===== src/rtl/efc_transition_sequencer.sv =====
// Initiator for the EFC place/transition network: picks one enabled, requested transition and fires it.
// Latency: req sampled at edge n, fire/tb_ok in cycle n+1, ack earliest in cycle n+2.
// Backpressure: one transition in flight; req is a level held until ack, disabled requests stay pending.
//
// Ports:
//   clk, reset        rising-edge clock, asynchronous active-low reset
//   req[6:0]          per-transition request, bit i = ti
//   p*_f1/p*_f2/p*_f3 place-marking outputs of FSM1/FSM2/FSM3
//   fire[6:0]         one-hot, one-cycle transition strobe (registered)
//   tb_ok[6:0]        barrier-satisfied strobe, identical timing to fire
//   ack[6:0]          one-cycle pulse when the post-fire marking is confirmed
//   busy, err         not-IDLE indicator; sticky marking-check failure
//   fire_count        confirmed firings, wraps
//   deadlock          no enabled transition for DEADLOCK_CYC idle cycles
// Optional feature macro: EFC_SEQ_DEADLOCK_DET_EN (undefined: deadlock tied 0).
module efc_transition_sequencer #(
  parameter int TIMEOUT      = 4,
  parameter int COUNT_W      = 16,
  parameter int DEADLOCK_CYC = 8
) (
  input  logic               clk,
  input  logic               reset,
  input  logic [6:0]         req,
  input  logic               p0_f1,
  input  logic               p2_f1,
  input  logic               p4_f1,
  input  logic               p6_f1,
  input  logic               p0_f2,
  input  logic               p7_f2,
  input  logic               p1_f3,
  input  logic               p2_f3,
  input  logic               p4_f3,
  input  logic               p6_f3,
  output logic [6:0]         fire,
  output logic [6:0]         tb_ok,
  output logic [6:0]         ack,
  output logic               busy,
  output logic               err,
  output logic [COUNT_W-1:0] fire_count,
  output logic               deadlock
);

  typedef enum logic [1:0] {IDLE, FIRE, WAIT, ERROR} state_t;
  // FSM2 places p3/p5 are not visible on the ports, so they are shadowed here.
  typedef enum logic [1:0] {BR_NONE, BR_P3, BR_P5} br_t;

  // Last timer value still tolerated in WAIT; TIMEOUT WAIT cycles in total.
  localparam logic [3:0] TIMER_LAST = 4'(TIMEOUT - 1);

  state_t     state, state_nxt;
  br_t        br;
  logic [6:0] en, cand, pick, g;
  logic       rr_pri;
  logic [3:0] timer;
  logic       match;

  // Enabling conditions from the current marking.
  always_comb begin
    en    = '0;
    en[0] = p0_f1 & p0_f2 & p1_f3;
    en[1] = p0_f1 & p0_f2 & p1_f3;
    en[2] = p2_f1 & p2_f3;
    en[3] = (br == BR_P3) & ~p0_f2 & ~p7_f2;
    en[4] = p4_f1 & p4_f3;
    en[5] = (br == BR_P5) & ~p0_f2 & ~p7_f2;
    en[6] = p6_f1 & p7_f2 & p6_f3;
  end

  assign cand = req & en;

  // t0/t1 is a free choice resolved round-robin; everything else goes lowest index first.
  always_comb begin
    pick = '0;
    if (cand[0] && cand[1]) pick = rr_pri ? 7'b0000010 : 7'b0000001;
    else                    pick = cand & (~cand + 7'd1);
  end

  // Expected marking after the granted transition has fired.
  assign match = (g[0] & p2_f1 & p2_f3 & ~p0_f2)
               | (g[1] & p4_f1 & p4_f3 & ~p0_f2)
               | ((g[2] | g[4]) & p6_f1 & p6_f3)
               | ((g[3] | g[5]) & p7_f2)
               | (g[6] & p0_f1 & p0_f2 & p1_f3);

  // State register.
  always_ff @(posedge clk or negedge reset) begin
    if (!reset) state <= IDLE;
    else        state <= state_nxt;
  end

  // Next-state logic.
  always_comb begin
    state_nxt = state;
    case (state)
      IDLE:    if (|cand) state_nxt = FIRE;
      FIRE:    state_nxt = WAIT;
      WAIT: begin
        if (match)                    state_nxt = IDLE;
        else if (timer == TIMER_LAST) state_nxt = ERROR;
      end
      ERROR:   state_nxt = ERROR;
      default: state_nxt = IDLE;
    endcase
  end

  // Output decode; ack is a Mealy output so it can appear in the first WAIT cycle.
  always_comb begin
    ack  = '0;
    busy = (state != IDLE);
    err  = (state == ERROR);
    if (state == WAIT && match) ack = g;
  end

  // Grant, strobes, timer and bookkeeping. fire/tb_ok come straight from flops so
  // the async reset clears them without any decode glitch.
  always_ff @(posedge clk or negedge reset) begin
    if (!reset) begin
      g          <= '0;
      fire       <= '0;
      tb_ok      <= '0;
      timer      <= '0;
      rr_pri     <= 1'b0;
      br         <= BR_NONE;
      fire_count <= '0;
    end else begin
      fire  <= '0;
      tb_ok <= '0;
      case (state)
        IDLE: begin
          if (|cand) begin
            g     <= pick;
            fire  <= pick;
            tb_ok <= pick;
          end
        end
        FIRE: timer <= '0;
        WAIT: begin
          if (match) begin
            fire_count <= fire_count + COUNT_W'(1);
            if (g[0] | g[1]) rr_pri <= ~rr_pri;
            if (g[0])                br <= BR_P3;
            else if (g[1])           br <= BR_P5;
            else if (g[3] | g[5])    br <= BR_NONE;
          end else begin
            timer <= timer + 4'd1;
          end
        end
        default: ;
      endcase
    end
  end

`ifdef EFC_SEQ_DEADLOCK_DET_EN
  localparam int DL_W = $clog2(DEADLOCK_CYC + 1);
  logic [DL_W-1:0] idle_cnt;

  // Counts consecutive IDLE cycles with nothing enabled; flag is sticky.
  always_ff @(posedge clk or negedge reset) begin
    if (!reset) begin
      idle_cnt <= '0;
      deadlock <= 1'b0;
    end else if (state == IDLE && en == 7'd0) begin
      if (idle_cnt != DL_W'(DEADLOCK_CYC)) idle_cnt <= idle_cnt + DL_W'(1);
      if (idle_cnt == DL_W'(DEADLOCK_CYC - 1)) deadlock <= 1'b1;
    end else begin
      idle_cnt <= '0;
    end
  end
`else
  assign deadlock = 1'b0;
`endif

endmodule


===== config.mk =====
export PLATFORM = ihp-sg13g2
export DESIGN_NAME = efc_transition_sequencer
export DESIGN_NICKNAME = d
export VERILOG_FILES = /design/src/rtl/efc_transition_sequencer.sv
export SDC_FILE = /design/constraint.sdc
export NUM_CORES = 1
export LEC_CHECK = 0
export ABC_AREA = 1
export BUFFER_PORTS_ARGS = -buffer_cell sg13g2_buf_2
export CAP_MARGIN = 20
export CORE_MARGIN = 30
export CORE_UTILIZATION = 45
export CTS_BUF_LIST = sg13g2_buf_8 sg13g2_buf_16
export CTS_CLUSTER_DIAMETER = 80
export DETAILED_ROUTE_END_ITERATION = 7
export MAX_ROUTING_LAYER = Metal4
export PLACE_DENSITY = 0.78
export SYNTH_ARGS = -nofsm -noshare
export SYNTH_HDL_FRONTEND = slang
export SYNTH_SLANG_ARGS = --single-unit

===== constraint.sdc =====
create_clock -name clk -period 1.65 [get_ports clk]
set_input_delay 0.165 -clock clk [delete_from_list [all_inputs] [get_ports clk]]
set_output_delay 0.165 -clock clk [all_outputs]
set_load 0.02 [all_outputs]

==> results of run 1 <==
-- critical path, delay by kind of cell, from the launching register on --
family,cells,cell delay (ps)
flops,1,220
simple gates,10,1120
-- sequential cells by signal (all words and copies together), names as in the netlist --
name and cells:
tb_ok 7, state 2, br 2, rr_pri 1
g 7, fire_count 16, timer 4
-- layout make-up --
type,count,area [µm²]
sequential,39,1910
multi-input combinational,126,1190
clock buffer,9,212
fill,395,3040
tie,1,7.26
inverter,29,158
clock inverter,1,5.44
timing repair buffer,66,582
-- cells by family after synthesis --
family                 share of synthesized area [%]
flip-flops                                      57.3
other                                          0.218
buffers and inverters                           6.69
AND/OR/NAND/NOR                                 25.4
XOR/XNOR                                        4.79
AO/OA/AOI/OAI                                   5.66
-- stage by stage --
stage	hold slack, ps	setup slack (ps)
floorplan	262	214
global placement	281	264
detailed placement	284	184
CTS	183	168
global route	181	47.2
finish	191	183
-- power by group --
part	total, mW	switching (mW)	internal, mW
Clock	0.633	0.232	0.401
Sequential	1.63	0.0822	1.55
Combinational	0.483	0.286	0.197
Total	2.75	0.600	2.15
-- routing by layer --
metal / track usage [%] / part of all wire (%)
Metal2: 11.5 / 58
Metal3: 6.92 / 41
Metal4: 0 / 0.63
Metal5: - / 0
-- cells in the mapped netlist (all sizes together) --
master  instances
xor2            4
nand3          13
nand2          27
inv            29
nor3           12
buf             9
tielo           1
nor2b           8
nand3b          1
nand2b          2
nor2           27
a21o            7
o21ai           5
and3            1
a21oi           6
nand4           5
nor4            1
xnor2           7
dfrbpq         39
-- path summary, 6_finish.rpt --
path                               start             end  depth (start not counted)
max in group asynchronous          reset        tb_ok[5]                          3
max reg2reg                fire_count[1]  fire_count[15]                         10
min reg2reg                       rr_pri          rr_pri                          1
min in group clk                  req[3]        tb_ok[3]                          3
max                        fire_count[1]  fire_count[15]                         10
min                                reset        tb_ok[0]                          1
==> metrics.md, run 1 <==
| Metric | Value |
|---|---|
| Max IR drop VDD | `between 7 and 8 mV` |
| Post-DP HPWL | `5700 µm` |
| Clk root buf | `buf_8` |
| Power, Total | `roughly 2.7 mW` |
| First-pass GRT wire length | `10200 µm` |
| Avg Cell Area, Syn | `between 15 and 20 µm²` |
| H-tree depth | `3` |
| WL Metal3 | `2800 µm` |
| ANT cells | `0` |
| Final GP Congestion | `0.617` |
| Hold Crit Class | `in2async` |
| Die area | `0.0213 mm²` |
| Worst Path Required | `approximately 1700 ps` |
| DRC violations left | `0` |
| GR Util All Layers | `~6.2%` |
| Row count | `22` |
| Routed len/inst | `25.1 µm` |
| Final Skew | `~2.0 ps` |
| RSZ-0062 raised after global routing | `false` |
| Core area | `between 0.007 and 0.008 mm²` |
| Crit end category | `flop` |
| CP Data Arrival Time | `around 1500 ps` |
| Layout Nets | `roughly 290` |
| Clock-pin slew on the worst setup and hold paths | `around 30 ps` |
| Die Span Y | `between 100 and 150 µm` |
| First drt pass iteration count | `4` |
| Num CTS Buffers | `9` |
| Commonest cells after routing, fill and taps aside | `buf_2, dfrbpq_1, inv_1, nor2_1, nand2_1` |
| Slew HR | `90.9%` |
| Final setup viols | `0` |
| Area leader, netlist | `dfrbpq_1` |
| Post-synth top area share | `57.3%` |
| Dpl cells | `261` |
| Wl on Metal2 | `between 3000 and 4000 µm` |
| Yosys warning count | `1` |
| CTS Hold Bufs | `0` |
| Flop2flop setup slack | `approximately 180 ps` |
| Setup_tns | `0 ps` |
| Final Critical Period | `1470 ps` |
| Number of routed nets with antenna violations | `0` |
| CP max stage cell | `dfrbpq_1` |
| Finished Core Util | `around 57%` |
| Effective utilization at floorplan | `between 40% and 50%` |
| Max Fclk | `682 MHz` |
| Area delta synth->final | `22.0%` |
| Initial antenna violation count | `0` |
| Max Cap Viol | `0` |
| Ports | `59` |
| Largest net degree at the start of global routing | `9` |
| Clock Sinks | `39` |
| Register area share after synthesis | `57.3%` |
| Commonest non-fill, non-tap cell in the layout | `buf_2` |
| Layout cell share with drive strength beyond 1 | `between 20% and 30%` |
| Slew @ Worst Pin | `229 ps` |
| CP Class | `reg2reg` |
| CTS tree | `built` |
| Post-CTS setup buffer count | `0` |
| Hold Vio Cnt, Final | `0` |
| CP Cell Sequence | `nand2_2 -> nor2_2 -> nand3_1 -> nor2b_2 -> nand4_1 -> nor3_2 -> nand3_1 -> nor3_2 -> nor2b_1 -> nor2_1` |
| Fin. max-slew vios | `0` |
| Status | `finished, final reports clean` |
| TAP cells | `0` |
| Die W | `between 100 and 150 µm` |
| Synth unique cells | `24` |
| Design area | `roughly 0.0041 mm²` |
| Seq cells post-synth | `39` |
| Post-Route WL | `between 6000 and 7000 µm` |
| Post-route insts no fill | `roughly 270` |
| P_leak | `~210 nW` |
| Pins over their fanout limit | `0` |
| IO Port Bufs | `57` |
| Clock Latency Late Sink | `~170 ps` |
| DR iter-0 viols | `72` |
| Via count | `around 1500` |
| Vias in the first global route | `1532` |
| Syn_nets | `between 200 and 250` |
| Max incr delay on CP | `~220 ps` |
| Type of origin of the critical path | `flop` |
| Post-CTS sizing | `0` |
| Overflow after GRT | `0` |
| Post-DP Area | `just under 0.004 mm²` |
| Dominant cells by area after synthesis | `dfrbpq_1, nor2_1, nand2_1, inv_1, nand3_1` |
| Metal4 WL post-DR | `approximately 43 µm` |
| Pwr Density | `around 670 mW/mm²` |
| CP max FO | `5` |
| Synth Cell Area | `about 0.0033 mm²` |
| Period utilization | `between 80% and 90%` |
| DR vias/cell | `roughly 5.4` |
| Maximum clock insertion buffer count | `2` |
| Post-synthesis instance total | `a little over 200` |
Power figures use the tool's default switching activity.
==> run 2: changes to the inputs <==
--- a/config.mk
+++ b/config.mk
@@ -8,13 +8,15 @@
 export ABC_AREA = 1
 export BUFFER_PORTS_ARGS = -buffer_cell sg13g2_buf_2
 export CAP_MARGIN = 20
+export CORE_ASPECT_RATIO = 1.2
 export CORE_MARGIN = 30
-export CORE_UTILIZATION = 45
+export CORE_UTILIZATION = 30
 export CTS_BUF_LIST = sg13g2_buf_8 sg13g2_buf_16
 export CTS_CLUSTER_DIAMETER = 80
 export DETAILED_ROUTE_END_ITERATION = 7
 export MAX_ROUTING_LAYER = Metal4
-export PLACE_DENSITY = 0.78
+export PLACE_DENSITY = 0.57
+export SKIP_CTS_REPAIR_TIMING = 1
 export SYNTH_ARGS = -nofsm -noshare
 export SYNTH_HDL_FRONTEND = slang
 export SYNTH_SLANG_ARGS = --single-unit
==> metrics.md, run 2 (synthesis results as in run 1) <==
| Metric | Value |
|---|---|
| Status | `finished, final reports clean (unchanged)` |
| Layout Nets | `293 (was 291)` |
| Hold Crit Class | `in2reg (was in2async)` |
| Post-DP Area | `0.00387 mm² (was 0.00385 mm²)` |
| Layout cell share with drive strength beyond 1 | `27.8% (was 28.0%)` |
| Via count | `1445 (was 1453)` |
| Max IR drop VDD | `4.24 mV (was 7.91 mV)` |
| Final setup viols | `0 (unchanged)` |
| First-pass GRT wire length | `10800 µm (was 10200 µm)` |
| Slew HR | `91.4% (was 90.9%)` |
| Commonest cells after routing, fill and taps aside | `buf_2, dfrbpq_1, inv_1, nor2_1, nand2_1 (unchanged)` |
| P_leak | `440 nW (was 211 nW)` |
| Effective utilization at floorplan | `30.6% (was 46.9%)` |
| Pins over their fanout limit | `0 (unchanged)` |
| Number of fill cells | `717 (was 395)` |
| GR Util All Layers | `5.14% (was 6.19%)` |
| Design area | `0.00408 mm² (was 0.00407 mm²)` |
| Slew @ Worst Pin | `216 ps (was 229 ps)` |
| Number of routed nets with antenna violations | `0 (unchanged)` |
| Clock-pin slew on the worst setup and hold paths | `30 ps (about the same)` |
| CTS tree | `built (unchanged)` |
| Sw frac | `21.9% (about the same)` |
| Final Skew | `2.12 ps (was 2.02 ps)` |
| Die Span Y | `175 µm (was 146 µm)` |
| Final GP Congestion | `0.680 (was 0.617)` |
| Max incr delay on CP | `220 ps (about the same)` |
| Max reg flops | `16 (unchanged)` |
| CP max FO | `5 (unchanged)` |
| Fin. max-slew vios | `0 (unchanged)` |
| Routed len/inst | `26.2 µm (was 25.1 µm)` |
| CP Cell Sequence | `nand2_2 -> nor2_2 -> nand3_1 -> nor2b_2 -> nand4_1 -> nor3_2 -> nand3_1 -> nor3_2 -> nor2b_1 -> nor2_1 (unchanged)` |
| Top flop regs | `fire_count (16), g (7), tb_ok (7) (unchanged)` |
| Sw power | `0.603 mW (was 0.600 mW)` |
| DR vias/cell | `5.29 (was 5.36)` |
| Dpl cells | `263 (was 261)` |
| Core area | `0.0109 mm² (was 0.00711 mm²)` |
| Min-delay src | `req[1]` |
| Die W | `156 µm (was 146 µm)` |
| Area delta synth->final | `22.5% (was 22.0%)` |
| Critical path origin | `fire_count[1] (unchanged)` |
| Type of origin of the critical path | `flop (unchanged)` |
| ANT cells | `0 (unchanged)` |
| Row count | `30 (was 22)` |
| Largest net degree at the start of global routing | `9 (unchanged)` |
| Clk root buf | `buf_8 (unchanged)` |
| Clock Latency Late Sink | `170 ps (about the same)` |
| IO Port Bufs | `57 (unchanged)` |
| Post-DP HPWL | `6020 µm (was 5700 µm)` |
| Post-route insts no fill | `273 (was 271)` |
| H-tree depth | `3 (unchanged)` |
| Max Fclk | `690 MHz (was 682 MHz)` |
| TAP cells | `0 (unchanged)` |
| Commonest non-fill, non-tap cell in the layout | `buf_2 (unchanged)` |
| Reg with most FFs | `fire_count (unchanged)` |
| First drt pass iteration count | `4 (unchanged)` |
| Clock Sinks | `39 (unchanged)` |
| DRC violations left | `0 (unchanged)` |
| Hold Vio Cnt, Final | `0 (unchanged)` |
| Comb pwr share | `17.2% (was 17.6%)` |
| Num CTS Buffers | `9 (unchanged)` |
| Overflow after GRT | `0 (unchanged)` |
| Worst r2r src | `fire_count[1] (unchanged)` |
| Die area | `0.0274 mm² (was 0.0213 mm²)` |
| Maximum clock insertion buffer count | `2 (unchanged)` |
| Post-Route WL | `7160 µm (was 6800 µm)` |
| Initial antenna violation count | `0 (unchanged)` |
| Clock power frac | `23.4% (was 23.1%)` |
| P_int | `2.15 mW (about the same)` |
| DR iter-0 viols | `37 (was 72)` |
| CP Class | `reg2reg (unchanged)` |
| CP max stage cell | `dfrbpq_1 (unchanged)` |
| Pwr Density | `673 mW/mm² (was 675 mW/mm²)` |
| Crit end category | `flop (unchanged)` |
| RSZ-0062 raised after global routing | `false (unchanged)` |
| Max Cap Viol | `0 (unchanged)` |
| Vias in the first global route | `1572 (was 1532)` |
| Setup_tns | `0 ps (unchanged)` |
| CP Data Arrival Time | `1500 ps (was 1520 ps)` |
| Worst Path Required | `1700 ps (about the same)` |
| Ports | `59 (unchanged)` |
| Period utilization | `87.8% (was 88.9%)` |
| Finished Core Util | `37.5% (was 57.3%)` |
| Sequential share of power | `59.4% (about the same)` |
| Final Critical Period | `1450 ps (was 1470 ps)` |
==> run 2: changes by cell type in the layout (fill, tap and decap cells not counted) <==
| cell | delta |
|---|---|
| buf_1 | +2 |
==> run 2: power by group through the flow <==
stage / clock network, mW / logic (mW) / registers, mW
6_report: 0.643 / 0.473 / 1.63
5_1_grt: 0.699 / 0.541 / 1.65
4_1_cts: 0.660 / 0.488 / 1.64
3_5_place_dp: 0 / 0.490 / 1.64
3_3_place_gp: 0 / 0.482 / 1.64
2_1_floorplan: 0 / 0.307 / 1.64
==> run 2: per-layer routing <==
| metal | global-route usage (%) | wire (µm) |
|---|---|---|
| Metal2 | 8.24 | 3560 |
| Metal4 | 0 | 61 |
| Metal3 | 6.74 | 3540 |
| Metal5 | - | 0 |
==> run 2: cell type report <==
cell class                      instances  area, µm²  share of cell area (%)
Sequential cell                        39       1910                    46.8
Multi-Input combinational cell        126       1190                    29.2
Timing Repair Buffer                   68        597                    14.6
Clock buffer                            9        212                    5.20
Inverter                               29        158                    3.86
Tie cell                                1       7.26                   0.178
Clock inverter                          1       5.44                   0.133
==> run 2: worst paths after layout <==
check	to	slack (ps)	cells after the start
worst min register to register	rr_pri	280	1
worst max register to register	fire_count[15]	200	10
worst max-delay path	fire_count[15]	200	10
worst min-delay path	tb_ok[1]	200	3
min in group asynchronous	timer[1]	220	1
max in group asynchronous	fire_count[3]	940	3
==> run 2: metrics by stage <==
step | setup slack, ps | power, mW | hold WS (ps)
2_1_floorplan | 214 | 1.95 | 262
3_3_place_gp | 266 | 2.12 | 278
3_5_place_dp | 213 | 2.13 | 277
4_1_cts | 205 | 2.78 | 184
5_1_grt | 42.1 | 2.89 | 191
6_report | 201 | 2.75 | 195
==> run 2: critical path: cells and delay by family (launching register included) <==
family,cells,cell delay [ps]
and+or+nand+nor,10,1110
DFF,1,220
==> run 3: changes to the inputs <==
--- a/config.mk
+++ b/config.mk
@@ -11,11 +11,10 @@
 export CORE_ASPECT_RATIO = 1.2
 export CORE_MARGIN = 30
 export CORE_UTILIZATION = 30
-export CTS_BUF_LIST = sg13g2_buf_8 sg13g2_buf_16
+export CTS_BUF_LIST = sg13g2_buf_4 sg13g2_buf_8 sg13g2_buf_16
 export CTS_CLUSTER_DIAMETER = 80
 export DETAILED_ROUTE_END_ITERATION = 7
 export MAX_ROUTING_LAYER = Metal4
-export PLACE_DENSITY = 0.57
 export SKIP_CTS_REPAIR_TIMING = 1
 export SYNTH_ARGS = -nofsm -noshare
 export SYNTH_HDL_FRONTEND = slang
==> metrics.md, run 3 (synthesis results as in run 1) <==
| Metric | Value |
|---|---|
| Sw frac | `22.8% (was 21.9%)` |
| Via count | `1507 (was 1445)` |
| Final Skew | `4.74 ps (was 2.12 ps)` |
| P_int | `1.94 mW (was 2.15 mW)` |
| H-tree depth | `3 (unchanged)` |
| CP max FO | `4 (was 5)` |
| Crit end category | `flop (unchanged)` |
| IO Port Bufs | `57 (unchanged)` |
| ANT cells | `0 (unchanged)` |
| Clock-pin slew on the worst setup and hold paths | `40 ps (was 30 ps)` |
| Pins over their fanout limit | `0 (unchanged)` |
| Period utilization | `86.7% (was 87.8%)` |
| RSZ-0062 raised after global routing | `false (unchanged)` |
| Layout Nets | `293 (unchanged)` |
| Max reg flops | `16 (unchanged)` |
| Final Critical Period | `1430 ps (was 1450 ps)` |
| Slew HR | `91.5% (was 91.4%)` |
| WL Metal3 | `2950 µm (was 3540 µm)` |
| Clk root buf | `buf_4 (was buf_8)` |
| Post-Route WL | `7200 µm (was 7160 µm)` |
| Slew @ Worst Pin | `213 ps (was 216 ps)` |
| Commonest cells after routing, fill and taps aside | `buf_2, dfrbpq_1, inv_1, nor2_1, nand2_1 (unchanged)` |
| GR Util All Layers | `5.05% (was 5.14%)` |
| Reg with most FFs | `fire_count (unchanged)` |
| CP Class | `reg2reg (unchanged)` |
| P_leak | `444 nW (was 440 nW)` |
| Setup_tns | `0 ps (unchanged)` |
| Pwr Density | `628 mW/mm² (was 673 mW/mm²)` |
| Post-route insts no fill | `273 (unchanged)` |
| Min-delay src | `req[6] (was req[1])` |
| Power, Total | `2.51 mW (was 2.75 mW)` |
| Die W | `156 µm (unchanged)` |
| Row count | `30 (unchanged)` |
| Wl on Metal2 | `3910 µm (was 3560 µm)` |
| Commonest non-fill, non-tap cell in the layout | `buf_2 (unchanged)` |
| Die Span Y | `175 µm (unchanged)` |
| Overflow after GRT | `0 (unchanged)` |
| Layout cell share with drive strength beyond 1 | `28.2% (was 27.8%)` |
| TAP cells | `0 (unchanged)` |
| DR iter-0 viols | `55 (was 37)` |
| Core area | `0.0109 mm² (unchanged)` |
| Type of origin of the critical path | `flop (unchanged)` |
| Hold Path Cell Cnt | `3 (unchanged)` |
| DR vias/cell | `5.52 (was 5.29)` |
| Clock power frac | `16.2% (was 23.4%)` |
| Worst r2r src | `fire_count[1] (unchanged)` |
| Area delta synth->final | `20.1% (was 22.5%)` |
| Clock Sinks | `39 (unchanged)` |
| RR Endpoint | `fire_count[15] (unchanged)` |
| Max IR drop VDD | `3.50 mV (was 4.24 mV)` |
| Vias in the first global route | `1534 (was 1572)` |
| Top flop regs | `fire_count (16), g (7), tb_ok (7) (unchanged)` |
| First drt pass iteration count | `4 (unchanged)` |
| Effective utilization at floorplan | `30.6% (unchanged)` |
| Initial antenna violation count | `0 (unchanged)` |
| First-pass GRT wire length | `10600 µm (was 10800 µm)` |
| Die area | `0.0274 mm² (unchanged)` |
| Status | `finished, final reports clean (unchanged)` |
| Post-DP HPWL | `6100 µm (was 6020 µm)` |
| Number of routed nets with antenna violations | `0 (unchanged)` |
| CP Data Arrival Time | `1540 ps (was 1500 ps)` |
| Largest net degree at the start of global routing | `9 (unchanged)` |
| Fin. max-slew vios | `0 (unchanged)` |
| Final setup viols | `0 (unchanged)` |
| FF-to-FF path depth | `10 (unchanged)` |
| DRC violations left | `0 (unchanged)` |
| CTS tree | `built (unchanged)` |
| Hold Vio Cnt, Final | `0 (unchanged)` |
| Sequential share of power | `64.7% (was 59.4%)` |
| Worst Path Required | `1760 ps (was 1700 ps)` |
| Hold Path End | `tb_ok[6] (was tb_ok[1])` |
| Dpl cells | `261 (was 263)` |
| Flop2flop setup slack | `220 ps (was 200 ps)` |
| Finished Core Util | `36.8% (was 37.5%)` |
| Num CTS Buffers | `9 (unchanged)` |
| Ports | `59 (unchanged)` |
| Clock Latency Late Sink | `220 ps (was 170 ps)` |
| Final GP Congestion | `0.638 (was 0.680)` |
| Comb pwr share | `19.2% (was 17.2%)` |
| Hold Crit Class | `in2reg (unchanged)` |
| Max Cap Viol | `0 (unchanged)` |
| Sw power | `0.573 mW (was 0.603 mW)` |
| Max Fclk | `699 MHz (was 690 MHz)` |
| Metal4 WL post-DR | `340 µm (was 61 µm)` |
| Routed len/inst | `26.4 µm (was 26.2 µm)` |
| Maximum clock insertion buffer count | `2 (unchanged)` |
==> run 3: cell types whose count changed in the layout (fill, tap and decap cells not counted) <==
cell,change
buf_1,-1
buf_8,-9
buf_2,+1
buf_4,+9
==> run 3: layer usage <==
metal   share of wire (%)  up-vias  GRT usage, %
Metal2                 54      651          9.68
Metal4                4.7        0             0
Metal1                  -      813             -
Metal5                  0        -             -
Metal3                 41       43          5.37
==> run 3: area by class of cell <==
| class | count | area (µm²) |
|---|---|---|
| clock buffers | 9 | 131 |
| clock inverters | 1 | 5.44 |
| fillers | 720 | 6880 |
| inverters | 29 | 158 |
| multi-input cells | 126 | 1190 |
| flip-flops and latches | 39 | 1910 |
| tie cells | 1 | 7.26 |
| repair buffers | 68 | 599 |
==> run 3: critical path, cell delays in order, from the launching register on <==
cell	delay, ps
dfrbpq_1	220
nand2_2	70
nor2_2	80
nand3_1	120
nor2b_2	90
nand4_1	170
nor3_2	160
nand3_1	190
nor3_2	100
nor2b_1	50
nor2_1	50
==> run 3: metrics by stage <==
step                      area (µm²)  setup slack, ps  hold slack, ps
after floorplan                 3330              214             262
after global placement          3850              242             283
after detailed placement        3850              188             280
after CTS                       3990              167             128
after global routing            4000             53.5             126
final                           4000              220             145
==> run 3: worst max path at each step <==
stage / start / slack (ps) / end
after floorplan: fire_count[1] / 210 / fire_count[15]
after global placement: fire_count[1] / 240 / fire_count[15]
after detailed placement: fire_count[1] / 190 / fire_count[15]
after CTS: fire_count[1] / 170 / fire_count[15]
after global routing: fire_count[1] / 50 / fire_count[15]
final: fire_count[1] / 220 / fire_count[15]
==> run 3: power by group through the flow <==
stage	clock [mW]	sequential [mW]	combinational, mW
final	0.406	1.63	0.482
after global routing	0.455	1.65	0.541
after CTS	0.419	1.63	0.496
after detailed placement	0	1.64	0.491
after global placement	0	1.64	0.483
after floorplan	0	1.64	0.307
